File: config.mk
export PLATFORM = ihp-sg13g2
export DESIGN_NAME = pc_unit
export DESIGN_NICKNAME = d
export VERILOG_FILES = /design/src/rtl/pc_pkg.sv /design/src/rtl/pc_ras.sv /design/src/rtl/pc_unit.sv
export SDC_FILE = /design/constraint.sdc
export NUM_CORES = 1
export LEC_CHECK = 0
export ABC_AREA = 1
export BUFFER_PORTS_ARGS = -buffer_cell sg13g2_buf_2
export CAP_MARGIN = 30
export CORE_ASPECT_RATIO = 0.5
export CORE_UTILIZATION = 42
export DETAILED_ROUTE_END_ITERATION = 8
export GPL_TIMING_DRIVEN = 0
export MAX_ROUTING_LAYER = Metal4
export SETUP_SLACK_MARGIN = 0.1
export SLEW_MARGIN = 40
export SYNTH_ARGS = -nofsm -noshare
export SYNTH_HDL_FRONTEND = slang
export SYNTH_SLANG_ARGS = --single-unit
export TNS_END_PERCENT = 30
File: constraint.sdc
create_clock -name clk -period 2.7 [get_ports clk]
set_input_delay 0.135 -clock clk [delete_from_list [all_inputs] [get_ports clk]]
set_output_delay 0.135 -clock clk [all_outputs]
set_load 0.02 [all_outputs]
File: src/rtl/pc_pkg.sv
// Shared constants, next-PC source encoding and sizing helper for the fetch PC unit.
package pc_pkg;

  localparam int XLEN_DEF         = 32;
  localparam int RESET_VECTOR_DEF = 0;
  localparam int INC_BYTES_DEF    = 4;
  localparam int RAS_DEPTH_DEF    = 4;

  typedef enum logic [1:0] {
    SRC_SEQ,
    SRC_REDIRECT,
    SRC_RAS,
    SRC_HOLD
  } pc_src_e;

  // Pointer width for a circular buffer; never narrower than one bit.
  function automatic int ptr_width(input int depth);
    return (depth <= 2) ? 1 : $clog2(depth);
  endfunction

endpackage

File: src/rtl/pc_ras.sv
// Circular return-address stack: push, pop, push+pop replace, saturating count.
// Entry storage is intentionally not reset; only pointer and count are.
module pc_ras
  import pc_pkg::*;
#(
  parameter int XLEN  = XLEN_DEF,
  parameter int DEPTH = RAS_DEPTH_DEF
) (
  input  logic            clk,
  input  logic            reset,
  input  logic            push,
  input  logic            pop,
  input  logic [XLEN-1:0] push_data,
  output logic [XLEN-1:0] top_data,
  output logic            empty,
  output logic            full
);

  localparam int            PW        = ptr_width(DEPTH);
  localparam logic [PW:0]   DEPTH_CNT = (PW+1)'(DEPTH);
  localparam logic [PW-1:0] PTR_ONE   = PW'(1);
  localparam logic [PW:0]   CNT_ONE   = (PW+1)'(1);

  logic [XLEN-1:0] entries [DEPTH];
  logic [PW-1:0]   top_ptr;
  logic [PW-1:0]   ptr_inc;
  logic [PW-1:0]   ptr_dec;
  logic [PW:0]     count;
  logic            do_push;
  logic            do_pop;
  logic            do_replace;

  assign ptr_inc  = top_ptr + PTR_ONE;
  assign ptr_dec  = top_ptr - PTR_ONE;
  assign empty    = (count == '0);
  assign full     = (count == DEPTH_CNT);
  assign top_data = entries[top_ptr];

  // A pop from an empty stack is dropped, so a simultaneous push then acts alone.
  assign do_replace = push & pop & ~empty;
  assign do_pop     = pop & ~push & ~empty;
  assign do_push    = push & ~(pop & ~empty);

  always_ff @(posedge clk or posedge reset) begin
    if (reset) begin
      top_ptr <= '0;
      count   <= '0;
    end else if (do_push) begin
      top_ptr <= ptr_inc;
      if (!full) begin
        count <= count + CNT_ONE;
      end
    end else if (do_pop) begin
      top_ptr <= ptr_dec;
      count   <= count - CNT_ONE;
    end
  end

  always_ff @(posedge clk) begin
    if (do_push) begin
      entries[ptr_inc] <= push_data;
    end else if (do_replace) begin
      entries[top_ptr] <= push_data;
    end
  end

endmodule

File: src/rtl/pc_unit.sv
// Fetch-stage program counter with redirect, stall, and RAS-based return prediction.
// Optional redirect alignment check enabled by defining PC_MISALIGN_CHK_EN.
module pc_unit
  import pc_pkg::*;
#(
  parameter int               XLEN         = XLEN_DEF,
  parameter logic [XLEN-1:0]  RESET_VECTOR = XLEN'(RESET_VECTOR_DEF),
  parameter int               INC_BYTES    = INC_BYTES_DEF,
  parameter int               RAS_DEPTH    = RAS_DEPTH_DEF
) (
  input  logic            clk,
  input  logic            reset,
  input  logic            stall,
  input  logic            redirect_valid,
  input  logic [XLEN-1:0] redirect_target,
  input  logic            call_push,
  input  logic            ret_pop,
  output logic [XLEN-1:0] current_pc,
  output logic [XLEN-1:0] pc_plus_inc,
  output logic            ras_empty,
  output logic            ras_full,
  output logic            ras_miss,
  output logic            misalign_err
);

  localparam logic [XLEN-1:0] INC_VAL = XLEN'(INC_BYTES);

  pc_src_e         next_src;
  logic [XLEN-1:0] next_pc;
  logic [XLEN-1:0] ras_top;
  logic            advance;
  logic            ras_push;
  logic            ras_pop;
  logic            miss_next;
  logic            redirect_bad;

  assign pc_plus_inc = current_pc + INC_VAL;

`ifdef PC_MISALIGN_CHK_EN
  // With INC_BYTES=1 the mask is zero, so every target counts as aligned.
  localparam logic [XLEN-1:0] ALIGN_MASK = XLEN'(INC_BYTES - 1);

  logic misalign_q;

  assign redirect_bad = redirect_valid && ((redirect_target & ALIGN_MASK) != '0);
  assign misalign_err = misalign_q;

  always_ff @(posedge clk or posedge reset) begin
    if (reset) begin
      misalign_q <= 1'b0;
    end else begin
      misalign_q <= redirect_bad;
    end
  end
`else
  assign redirect_bad = 1'b0;
  assign misalign_err = 1'b0;
`endif

  // RAS activity only happens on a normal advancing cycle.
  assign advance   = !redirect_valid && !stall;
  assign ras_push  = advance && call_push;
  assign ras_pop   = advance && ret_pop && !ras_empty;
  assign miss_next = advance && ret_pop && ras_empty;

  always_comb begin
    next_src = SRC_SEQ;
    if (redirect_valid) begin
      next_src = redirect_bad ? SRC_HOLD : SRC_REDIRECT;
    end else if (stall) begin
      next_src = SRC_HOLD;
    end else if (ret_pop && !ras_empty) begin
      next_src = SRC_RAS;
    end
  end

  always_comb begin
    next_pc = pc_plus_inc;
    case (next_src)
      SRC_REDIRECT: next_pc = redirect_target;
      SRC_RAS:      next_pc = ras_top;
      SRC_HOLD:     next_pc = current_pc;
      default:      next_pc = pc_plus_inc;
    endcase
  end

  always_ff @(posedge clk or posedge reset) begin
    if (reset) begin
      current_pc <= RESET_VECTOR;
      ras_miss   <= 1'b0;
    end else begin
      current_pc <= next_pc;
      ras_miss   <= miss_next;
    end
  end

  pc_ras #(
    .XLEN  (XLEN),
    .DEPTH (RAS_DEPTH)
  ) u_ras (
    .clk       (clk),
    .reset     (reset),
    .push      (ras_push),
    .pop       (ras_pop),
    .push_data (pc_plus_inc),
    .top_data  (ras_top),
    .empty     (ras_empty),
    .full      (ras_full)
  );

endmodule

==> metrics.md, run 1 <==
| Metric | Value |
|---|---|
| Outcome | finished with violations |
| Failing checks | max-fanout violations, negative setup slack |
| Ports | 106 |
| Global placer's final weighted congestion | 0.5927 |
| First-pass GRT wire length | 59030 um |
| Diodes inserted | 0 |
| Die outline height | around 170 um |
| Maximum number of buffers from clock root to sink | 3 |
| Total grt overflow | 0 |
| RSZ-0062 raised after global routing | true |
| Maximum level of the CTS H-tree | 5 |
| Crit path cell chain | buf_8 > nand3_1 > nor3_2 > nand4_1 > buf_1 > nor3_2 > nand4_1 > buf_2 > nor3_2 > nand4_1 > buf_2 > nor3_2 > nand4_1 > buf_4 > nor3_2 > nand3_1 > buf_2 > xnor2_1 > buf_2 |
| Power per cell area | 513.6 nW/um2 |
| Max-cap check violation count | 0 |
| Count of mapped cells out of synthesis | around 940 |
| Area of all placed cells without fillers | 20140 um2 |
| CTS root buf | buf_8 |
| Area Growth Syn to Fin | 37.74% |
| HPWL after detailed placement | 29000 um |
| Most used flip-flop cell after synthesis | dfrbpq_1 |
| Critical path arrival | around 3.1 ns |
| Cell type contributing the most total cell area after synthesis | dfrbpq_1 |
| Power Total | 10.34 mW |
| Pin count of the biggest net entering global routing | 17 |
| Placed inst area | 16920 um2 |
| Nets | 1418 |
| # rows | 34 |
| Crit path setup slack, layout | -0.5648 ns |
| Category of cells accounting for the largest share of critical-path delay | simple AND/OR/NAND/NOR gates |
| Clock buffer count from CTS | 49 |
| Die Span X | 298.9 um |
| HP Class | primary input to register |
| Ratio of final minimum period to clock period | 120.9% |
| Final core occ | between 50% and 60% |
| CP dominant cell by count | nor3_2 |
| Avg Inst Size Synth | 15.57 um2 |
| Detailed Route WL | 40470 um |
| Cell area after technology mapping | approximately 15000 um2 |
| Residual antenna-violating net count after detailed routing | 0 |
| Detailed-route DRC error count | 0 |
| DRT iter0 DRCs | 541 |
| Via count | 8162 |
| Synth top area share | 55.63% |
| Type of the worst setup path | register to output port |
| Worst hold slack | 0.02637 ns |
| Critical-path top delay cell | nand4_1 |
| Setup crit end kind | output port |
| Max FO, Critical Path | 4 |
| Cell count after placement | between 1000 and 1500 |
| Worst voltage drop across the vdd grid | 0.006729 V |
| TritonCTS clock tree | done |
| Worst-path clk slew | 0.03 ns |
| Pins over their fanout limit | 1 |
| Worst path buffer plus inverter count | 7 |
| Final worst path period need | 3.265 ns |
| Pre-CTS worst setup slack | -0.9825 ns |
| Yosys synthesis warning count | 1 |
| Die area | about 50000 um2 |
| Drt first pass iters | 4 |
| Worst clock skew on the final layout | 0.006855 ns |
| Worst-Margin Slew | 0.3430 ns |
| Crit path launch type | register |
| Well-Tap Cells | 0 |
| Setup Viol. Count Final | slightly above 80 |
| Fraction of layout instances using a drive strength above 1 | ~20% |
| FF-to-FF setup slack | -0.38 ns |
| Initial core utilization | 43.17% |
| Final count of hold timing violations | 0 |
| Leakage | ~1000 nW |
| Vias per cell | 5.893 |
| Headroom to the max-slew limit | 86.32% |
| Initial antenna violation count | 0 |
| Pins over their slew limit | 0 |
| Count of cell types in the netlist | 24 |
| Routed length per placed instance | between 20 and 30 um |
| Largest cells by area after synthesis | dfrbpq_1 56%, nor2_1 7.2%, nand2_1 6.7% |
| Data required time at the worst endpoint | approximately 2.6 ns |
| I/O Buffers | 103 |
| GR Util All Layers | 14.23% |
| Number of global-route vias before repair | 8117 |
| Max stage delay on crit path | roughly 0.2 ns |
| Sequential area share after synthesis | 55.63% |
| Clk Latency, worst-skew pair | 0.37 ns |
| Non-filler cells in the finished layout | ~1400 |
| Max Freq | 306.3 MHz |
| Total Neg Setup Slack | -19.75 ns |
| Core Footprint | 33870 um2 |
| Number of register bits inferred by synthesis | 166 |
| CTS Sinks | 166 |
-- synthesized netlist by cell type (3+ instances only) --
library cell    n
a21oi_1        79
a221oi_1       30
a22oi_1        36
and2_1          6
buf_1          58
dfrbpq_1      166
inv_1         101
mux2_1          9
nand2_1       134
nand2b_1       25
nand3_1        12
nand4_1         5
nor2_1        145
nor3_1         19
nor3_2          5
nor4_1          6
o21ai_1        85
xnor2_1         9
xor2_1          3
-- logic make-up after synthesis --
group	count (synthesis)	synth area share (%)
AND/OR/NAND/NOR	360	19.34
AO/OA/AOI/OAI	230	15.83
flip-flops	166	55.63
buffers and inverters	160	6.801
XOR/XNOR	12	1.191
multiplexers	9	1.117
other	2	0.09929
-- timing repair --
| item | in CTS | in global routing |
|---|---|---|
| hold buffers | 12 | 0 |
| setup buffers | 64 | 24 |
| gates resized for setup | 51 | 104 |
| setup endpoints to repair | 75 | 113 |
| endpoints found under the hold margin | 11 | 0 |
| pin swaps | 26 | 21 |
| gates cloned | 0 | 0 |
-- worst min-delay path: cells and delay by family --
family                 cells  cell delay, ns
buffers and inverters      1            0.05
AOI/OAI and AO/OA          2            0.14
-- power breakdown --
group,total [mW],switching [mW],internal [mW]
registers,5.10,0.360,4.74
logic,2.63,1.59,1.04
clock network,2.61,0.838,1.77
total,10.3,2.79,7.55
-- routing by layer --
layer   track usage, %  routed length (um)  vias up
Metal3           17.26               18350      363
Metal4          0.2836                2484        0
Metal1               -                   -     4016
Metal2           24.33               19640     3783
Metal5               -                   0        -
-- sequential cells by signal, indices dropped and copies added (netlist names) --
signal	cells
u_ras.count	3
ras_miss	1
u_ras.entries	128
current_pc	32
u_ras.top_ptr	2
-- worst paths after layout --
kind / endpoint / cells after the start / startpoint
worst max-delay path: pc_plus_inc[30] / 19 / current_pc[2]$_DFFE_PP0N_
min in group asynchronous: current_pc[6]$_DFFE_PP0N_ / 3 / reset
worst min-delay path: current_pc[30]$_DFFE_PP0N_ / 3 / redirect_target[30]
worst max register to register: current_pc[31]$_DFFE_PP0N_ / 23 / current_pc[2]$_DFFE_PP0N_
max in group asynchronous: current_pc[9]$_DFFE_PP0N_ / 5 / reset
worst min register to register: u_ras.entries[0][5]$_DFFE_PP_ / 2 / u_ras.entries[0][5]$_DFFE_PP_
-- layout by cell type (no fill, tap or decap), types with 3 or more instances in the layout --
master	n
nand3_1	12
inv_2	12
buf_1	158
o21ai_1	85
a21oi_2	21
a22oi_1	36
dlygate4sd3_1	12
nor3_2	5
nor3_1	19
nand4_1	5
nand2_2	28
xnor2_1	9
inv_8	3
xor2_1	3
buf_16	17
nand2_1	106
nor4_1	6
mux2_1	9
nand2b_1	25
and2_1	4
buf_8	63
tiehi	128
a21oi_1	58
dfrbpq_1	165
buf_2	121
inv_1	90
nor2_1	144
a221oi_1	30
-- cell type report --
class / count / area, um2
Inverter: 101 / 620.5
Clock buffer: 50 / 1511
Fill cell: 1784 / 13730
Timing Repair Buffer: 263 / 2738
Sequential cell: 166 / 8134
Multi-Input combinational cell: 611 / 5703
Buffer: 59 / 462.7
Tie cell: 129 / 936.2
Clock inverter: 6 / 32.66
Note: power is estimated with default switching activity, not from simulation.
==> run 2, diff against run 1 <==
--- a/config.mk
+++ b/config.mk
@@ -17,5 +17,6 @@
 export SLEW_MARGIN = 40
 export SYNTH_ARGS = -nofsm -noshare
 export SYNTH_HDL_FRONTEND = slang
+export SYNTH_HIERARCHICAL = 1
 export SYNTH_SLANG_ARGS = --single-unit
 export TNS_END_PERCENT = 30
==> run 2 against run 1 <==
Setup slack better by 0.27 ns. The run still ends with max-fanout violations, negative setup slack unresolved. Routed wire length is 19% higher. Core utilization is 1.8 points lower. Non-clock buffer count is 82 higher. Clock power hardly changed. Synthesized cell count is 16% higher. Sequential share of layout area is 2.9 points lower. Count of clock-buffer cells in the layout is 1 lower.
==> metrics.md, run 2 <==
| Metric | Value |
|---|---|
| Worst path buffer plus inverter count | 19 |
| Core Footprint | ~38000 um2 |
| Area Growth Syn to Fin | 34.53% |
| Number of register bits inferred by synthesis | 166 |
| Detailed Route WL | between 40000 and 50000 um |
| Diodes inserted | 0 |
| Count of cell types in the netlist | 27 |
| Via count | 9576 |
| Power per cell area | 521.0 nW/um2 |
| Failing checks | max-fanout violations, negative setup slack |
| Worst-path clk slew | 0.03 ns |
| Worst-Margin Slew | 0.4210 ns |
| Synth top area share | 50.45% |
| Type of the worst setup path | register to output port |
| Vias per cell | 6.008 |
| Largest cells by area after synthesis | dfrbpq_1 50%, nand2_1 13%, nand3_1 8.0% |
| TritonCTS clock tree | done |
| Initial antenna violation count | 0 |
| Detail Route Metal4 WL | approximately 3000 um |
| Worst clock skew on the final layout | ~0.0065 ns |
| Cell type contributing the most total cell area after synthesis | dfrbpq_1 |
| Setup crit end kind | output port |
| Wl on Metal2 | 22590 um |
| CTS Sinks | around 170 |
| Highest signal layer in the routed design | Metal4 |
| Metal3 Routed Length | 22700 um |
| Avg Inst Size Synth | 14.75 um2 |
| Number of global-route vias before repair | 9518 |
| Detailed-route DRC error count | 0 |
| Maximum number of buffers from clock root to sink | 3 |
| Outcome | finished with violations |
| RSZ-0062 raised after global routing | true |
| Biggest regs | u_ras/entries x128, current_pc x32, u_ras/count x3 |
| # rows | 36 |
| Pins over their slew limit | 0 |
| Total grt overflow | 0 |
| Power share of the clock group | around 23% |
| Crit path launch type | register |
| Most numerous cell types in the synthesized netlist | 297 x nand2_1, 166 x dfrbpq_1, 143 x nand3_1 |
| Ports | between 100 and 150 |
| Most used flip-flop cell after synthesis | dfrbpq_1 |
| HPWL after detailed placement | 34980 um |
| First-pass GRT wire length | approximately 71000 um |
| Max FO, Critical Path | 3 |
| CP dominant cell by count | buf_1 |
| Power Total | 11.30 mW |
| Most frequent cells in the layout | 293 x nand2_1, 196 x buf_1, 163 x dfrbpq_1, 143 x nand3_1, 139 x buf_2 |
| Drt first pass iters | 5 |
| I/O Buffers | 103 |
| Die outline height | 173.5 um |
| Final count of hold timing violations | 0 |
| Sequential group share of total power | around 45% |
| Die Span X | 312.1 um |
| Final worst path period need | 2.995 ns |
| Routed length per placed instance | 30.27 um |
| Cell area after technology mapping | 16120 um2 |
| Setup Viol. Count Final | 44 |
| DRT iter0 DRCs | a little over 700 |
| Count of mapped cells out of synthesis | 1093 |
| Category of cells accounting for the largest share of critical-path delay | buffers and inverters |
| Clock buffer count from CTS | 49 |
| Critical-path top delay cell | dfrbpq_2 |
| Proportion of power drawn by combinational gates | 31.8% |
| Max stage delay on crit path | 0.21 ns |
| Max-cap check violation count | 0 |
| Final core occ | 57.64% |
| Most frequent standard cell in the layout excluding fill and tap cells | nand2_1 |
| Clk Latency, worst-skew pair | 0.38 ns |
| Max FFs per register | 128 |
| Initial core utilization | 42.84% |
| Global placer's final weighted congestion | around 0.56 |
| Data required time at the worst endpoint | 2.57 ns |
| Well-Tap Cells | 0 |
| Internal power contribution | 7.706 mW |
| Biggest register | u_ras/entries |
| HP Class | primary input to register |
| Yosys synthesis warning count | 4 |
| Pins over their fanout limit | 1 |
| Headroom to the max-slew limit | between 80 and 90% |
| Cell with the most instances after synthesis | nand2_1 |
| Die area | approximately 54000 um2 |
| Leakage | 1142 nW |
| Fraction of layout instances using a drive strength above 1 | 17.25% |
| Switch share | a little under a third |
| Maximum level of the CTS H-tree | 5 |
| Sequential area share after synthesis | 50.45% |
| Residual antenna-violating net count after detailed routing | 0 |
| Crit path setup slack, layout | -0.2947 ns |
| Pin count of the biggest net entering global routing | 17 |
| Nets | 1628 |
| Worst voltage drop across the vdd grid | 0.01268 V |
| Total net switching power | 3.592 mW |
| Total Neg Setup Slack | -3.947 ns |
| Max Freq | about 330 MHz |
| CTS root buf | buf_8 |
| Critical path arrival | 2.86 ns |
| Ratio of final minimum period to clock period | 110.9% |
| GR Util All Layers | about 16% |
==> run 2: stage by stage <==
stage          setup slack, ns  area (um2)  std cells  hold WS (ns)
3_5_place_dp           -0.8151       18600       1408        0.2773
6_report               -0.2947       21690       1594       0.02057
5_1_grt                -0.4240       21690       1594      0.005779
4_1_cts                -0.1446       21180       1563     0.0003544
3_3_place_gp           -0.7203       17980       1323        0.2754
2_1_floorplan          0.07559       17040       1220        0.1955
==> run 2: final timing paths <==
kind | startpoint | endpoint | slack (ns) | cells past startpoint
worst max register to register | current_pc[2]$_DFFE_PP0N_ | current_pc[30]$_DFFE_PP0N_ | -0.24 | 27
max in group asynchronous | reset | current_pc[11]$_DFFE_PP0N_ | 1.97 | 5
worst max-delay path | current_pc[2]$_DFFE_PP0N_ | pc_plus_inc[15] | -0.29 | 27
min in group asynchronous | reset | u_ras/count[2]$_DFFE_PP0P_ | 0.08 | 2
worst min-delay path | redirect_target[30] | current_pc[30]$_DFFE_PP0N_ | 0.02 | 3
worst min register to register | u_ras/entries[2][6]$_DFFE_PP_ | u_ras/entries[2][6]$_DFFE_PP_ | 0.28 | 2
==> run 2: worst min-delay path, stage by stage <==
cell and delay, ns:
buf_2 0.05, a221oi_1 0.06, a21oi_1 0.08
==> run 2: per-layer routing <==
metal / vias to the layer above / global-route usage, %
Metal3: 466 / 19.74
Metal5: - / -
Metal1: 4651 / -
Metal2: 4459 / 25.91
Metal4: 0 / 0.5285
==> run 2: kinds of logic (layout without fill, tap and decap cells) <==
| group | count (synthesis) | in the layout | synth area share [%] |
|---|---|---|---|
| buffers and inverters | 170 | 544 | 8.375 |
| muxes | 1 | 1 | 0.1126 |
| xor gates and xnor gates | 22 | 22 | 1.981 |
| and+or+nand+nor | 527 | 527 | 26.21 |
| AOI/OAI and AO/OA | 205 | 205 | 12.78 |
| other | 2 | 129 | 0.09006 |
| DFF | 166 | 166 | 50.45 |
==> run 2: cell type report <==
cell class | instances | area [um2]
buffer | 85 | 887.2
clock buffer | 49 | 1504
clock inverter | 6 | 32.66
fill | 2022 | 15940
inverter | 85 | 464.5
multi-input combinational | 755 | 6692
sequential | 166 | 8138
tie | 129 | 936.2
timing repair buffer | 319 | 3032
==> run 2: what timing repair did <==
| item | in CTS | in global routing |
|---|---|---|
| pin swaps | 23 | 38 |
| gates resized for setup | 22 | 59 |
| endpoints found under the setup margin | 156 | 137 |
| hold buffers | 18 | 1 |
| endpoints found under the hold margin | 17 | 1 |
| setup buffers | 82 | 30 |
==> run 2: power by group through the flow <==
stage	logic [mW]	clock network, mW	registers, mW
finish	3.59	2.62	5.09
detailed placement	3.23	0	5.10
floorplan	1.91	0	5.06
CTS	3.36	2.61	5.08
global placement	2.92	0	5.07
global route	3.90	2.73	5.15
==> run 3, diff against run 2 <==
==> constraint.sdc (replaced) <==
create_clock -name clk -period 3.6 [get_ports clk]
set_input_delay 0.18 -clock clk [delete_from_list [all_inputs] [get_ports clk]]
set_output_delay 0.18 -clock clk [all_outputs]
set_load 0.02 [all_outputs]
==> run 3 against run 2 <==
The flow finishes with violations (max-fanout violations). Sequential power shrank 25%. Non-clock buffer count decreased by 110. Count of clock-buffer cells in the layout did not move. Routed wire length fell by 6.2%. Via count down 7.1%. Global-route usage fell by 0.76 points. Design area decreased by 6.1%. Sequential share of layout area is 2.4 points higher. First-iteration DRC count is 4.7% lower. Combinational power decreased by 31%. Critical path type unchanged. Critical endpoint is now pc_plus_inc[29]. Highest routed layer unchanged.
==> metrics.md, run 3 (same netlist as run 2, synthesis figures left out) <==
| Metric | Value |
|---|---|
| Diodes inserted | 0 |
| Most frequent cells in the layout | 297 x nand2_1, 166 x dfrbpq_1, 143 x nand3_1, 142 x buf_1, 128 x tiehi |
| Core Footprint | 37620 um2 |
| Max Freq | 301.0 MHz |
| Area of combinational cells with multiple inputs | 6635 um2 |
| HPWL after detailed placement | 35040 um |
| Clock buffer count from CTS | 49 |
| Worst-Margin Slew | about 0.49 ns |
| Pins over their fanout limit | 1 |
| Critical path arrival | 3.14 ns |
| Biggest register | u_ras/entries |
| GR Util All Layers | 14.99% |
| Detailed Route WL | 45270 um |
| Final-layout fill cell count | 2178 |
| Drt first pass iters | 4 |
| Via count | 8900 |
| Internal power contribution | 5.654 mW |
| First-pass GRT wire length | ~67000 um |
| Sequential group share of total power | 46.1% |
| Worst path buffer plus inverter count | 5 |
| Routed length per placed instance | just over 30 um |
| Max FO, Critical Path | 6 |
| Max stage delay on crit path | 0.25 ns |
| HP Class | primary input to register |
| Worst clock skew on the final layout | approximately 0.0083 ns |
| Global placer's final weighted congestion | 0.5629 |
| Crit path launch type | register |
| Worst hold slack | 0.03643 ns |
| Data required time at the worst endpoint | 3.42 ns |
| Power share of the clock group | 23.8% |
| Pre-CTS worst setup slack | -0.02413 ns |
| RSZ-0062 raised after global routing | true |
| Type of the worst setup path | register to output port |
| Setup crit end kind | output port |
| Power per cell area | 406.6 nW/um2 |
| Vias per cell | 5.997 |
| Sequential cell area in the final layout | about 8100 um2 |
| Detail Route Metal4 WL | about 1800 um |
| Failing checks | max-fanout violations |
| Total grt overflow | 0 |
| Maximum level of the CTS H-tree | 5 |
| Crit path cell chain | nand2_2 > nor3_2 > nand4_1 > buf_4 > nor3_2 > nand4_1 > nor3_2 > nand4_1 > buf_2 > nor3_2 > nand4_1 > buf_4 > nor3_2 > buf_8 > nand3_1 > nand2_1 > and2_1 > buf_2 |
| Setup Viol. Count Final | 0 |
| Most frequent standard cell in the layout excluding fill and tap cells | nand2_1 |
| Well-Tap Cells | 0 |
| Ratio of final minimum period to clock period | between 90% and 100% |
| Detailed-route DRC error count | 0 |
| DRT iter0 DRCs | about 670 |
| Pins over their slew limit | 0 |
| Number of global-route vias before repair | between 8000 and 9000 |
| Category of cells accounting for the largest share of critical-path delay | simple AND/OR/NAND/NOR gates |
| Max-cap check violation count | 0 |
| Leakage | between 1000 and 1500 nW |
| Pin count of the biggest net entering global routing | 17 |
| Total net switching power | roughly 2.6 mW |
| Wl on Metal2 | 22070 um |
| Residual antenna-violating net count after detailed routing | 0 |
| Area Growth Syn to Fin | 26.27% |
| Ports | 106 |
| Fraction of layout instances using a drive strength above 1 | 14.49% |
| # rows | 36 |
| Switch share | 31.67% |
| Cell count after placement | between 1000 and 1500 |
| Max FFs per register | ~130 |
| Final worst path period need | 3.322 ns |
| Outcome | finished with violations |
| Total Neg Setup Slack | 0 ns |
| Non-filler cells in the finished layout | 1484 |
| I/O Buffers | 103 |
| Proportion of power drawn by combinational gates | about 30% |
| CP dominant cell by count | nor3_2 |
| Biggest regs | u_ras/entries x128, current_pc x32, u_ras/count x3 |
| Metal3 Routed Length | 21420 um |
| Critical-path top delay cell | dfrbpq_1 |
| TritonCTS clock tree | done |
| CTS Sinks | 166 |
| Clk Latency, worst-skew pair | between 0.3 and 0.4 ns |
| Initial antenna violation count | 0 |
| Worst-path clk slew | 0.03 ns |
| Final count of hold timing violations | 0 |
| Die area | between 50000 and 60000 um2 |
| Final core occ | 54.10% |
| CTS root buf | buf_8 |
| Maximum number of buffers from clock root to sink | 3 |
| Nets | between 1500 and 2000 |
| Die outline height | around 170 um |
| Crit path setup slack, layout | roughly 0.28 ns |
| Worst voltage drop across the vdd grid | 0.006701 V |
| Die Span X | 312.1 um |
| Headroom to the max-slew limit | 80.51% |
| Initial core utilization | 42.84% |
## run 3: cell types whose count changed in the layout (fill, tap and decap cells not counted), sizes merged
| cell | delta |
|---|---|
| buf | -94 |
| dlygate4sd3 | -16 |
## run 3: layout make-up
class,instances,share of cell area (%)
Tie cell,129,4.600
Timing Repair Buffer,209,8.665
Buffer,85,4.359
Clock buffer,49,7.390
Clock inverter,6,0.1605
Inverter,85,2.273
Sequential cell,166,39.95
Multi-Input combinational cell,755,32.60
## run 3: power groups by stage
stage               combinational (mW)  clock [mW]  sequential [mW]
global route                      2.73        2.05             3.87
global placement                  2.19           0             3.80
floorplan                         1.43           0             3.79
CTS                               2.45        1.96             3.81
detailed placement                2.42           0             3.83
finish                            2.49        1.97             3.82
## run 3: routing by layer
metal / vias up / track usage, % / share of wire, %
Metal1: 4427 / - / -
Metal2: 4142 / 25.11 / 49
Metal3: 331 / 18.71 / 47
Metal4: 0 / 0.1262 / 3.9
Metal5: - / - / 0
## run 3: worst min-delay path, delay by kind of cell
family                 cells  cell delay [ns]
AO/OA/AOI/OAI              2             0.13
buffers and inverters      1             0.06
## run 3: stage by stage
step	area (um2)	power (mW)
after global routing	20350	8.646
after global placement	17980	5.995
final	20350	8.277
after detailed placement	18590	6.256
after floorplan	17040	5.228
after CTS	20250	8.220
## run 3: repair_timing
action,CTS,global route
gates resized for setup,0,2
setup endpoints to repair,24,101
pin swaps,4,4
endpoints found under the hold margin,2,0
hold buffers,3,0
setup buffers,7,11
## run 3: final timing paths
path,from,endpoint,slack [ns],depth (start not counted)
setup reg to reg,u_ras/count[0]$_DFFE_PP0P_,u_ras/entries[0][19]$_DFFE_PP_,0.52,17
setup / recovery,current_pc[2]$_DFFE_PP0N_,pc_plus_inc[29],0.28,18
hold reg to reg,u_ras/entries[3][25]$_DFFE_PP_,u_ras/entries[3][25]$_DFFE_PP_,0.28,2
max in group asynchronous,reset,current_pc[10]$_DFFE_PP0N_,2.85,5
hold / removal,redirect_target[16],current_pc[16]$_DFFE_PP0N_,0.04,3
min in group asynchronous,reset,u_ras/count[0]$_DFFE_PP0P_,0.12,2
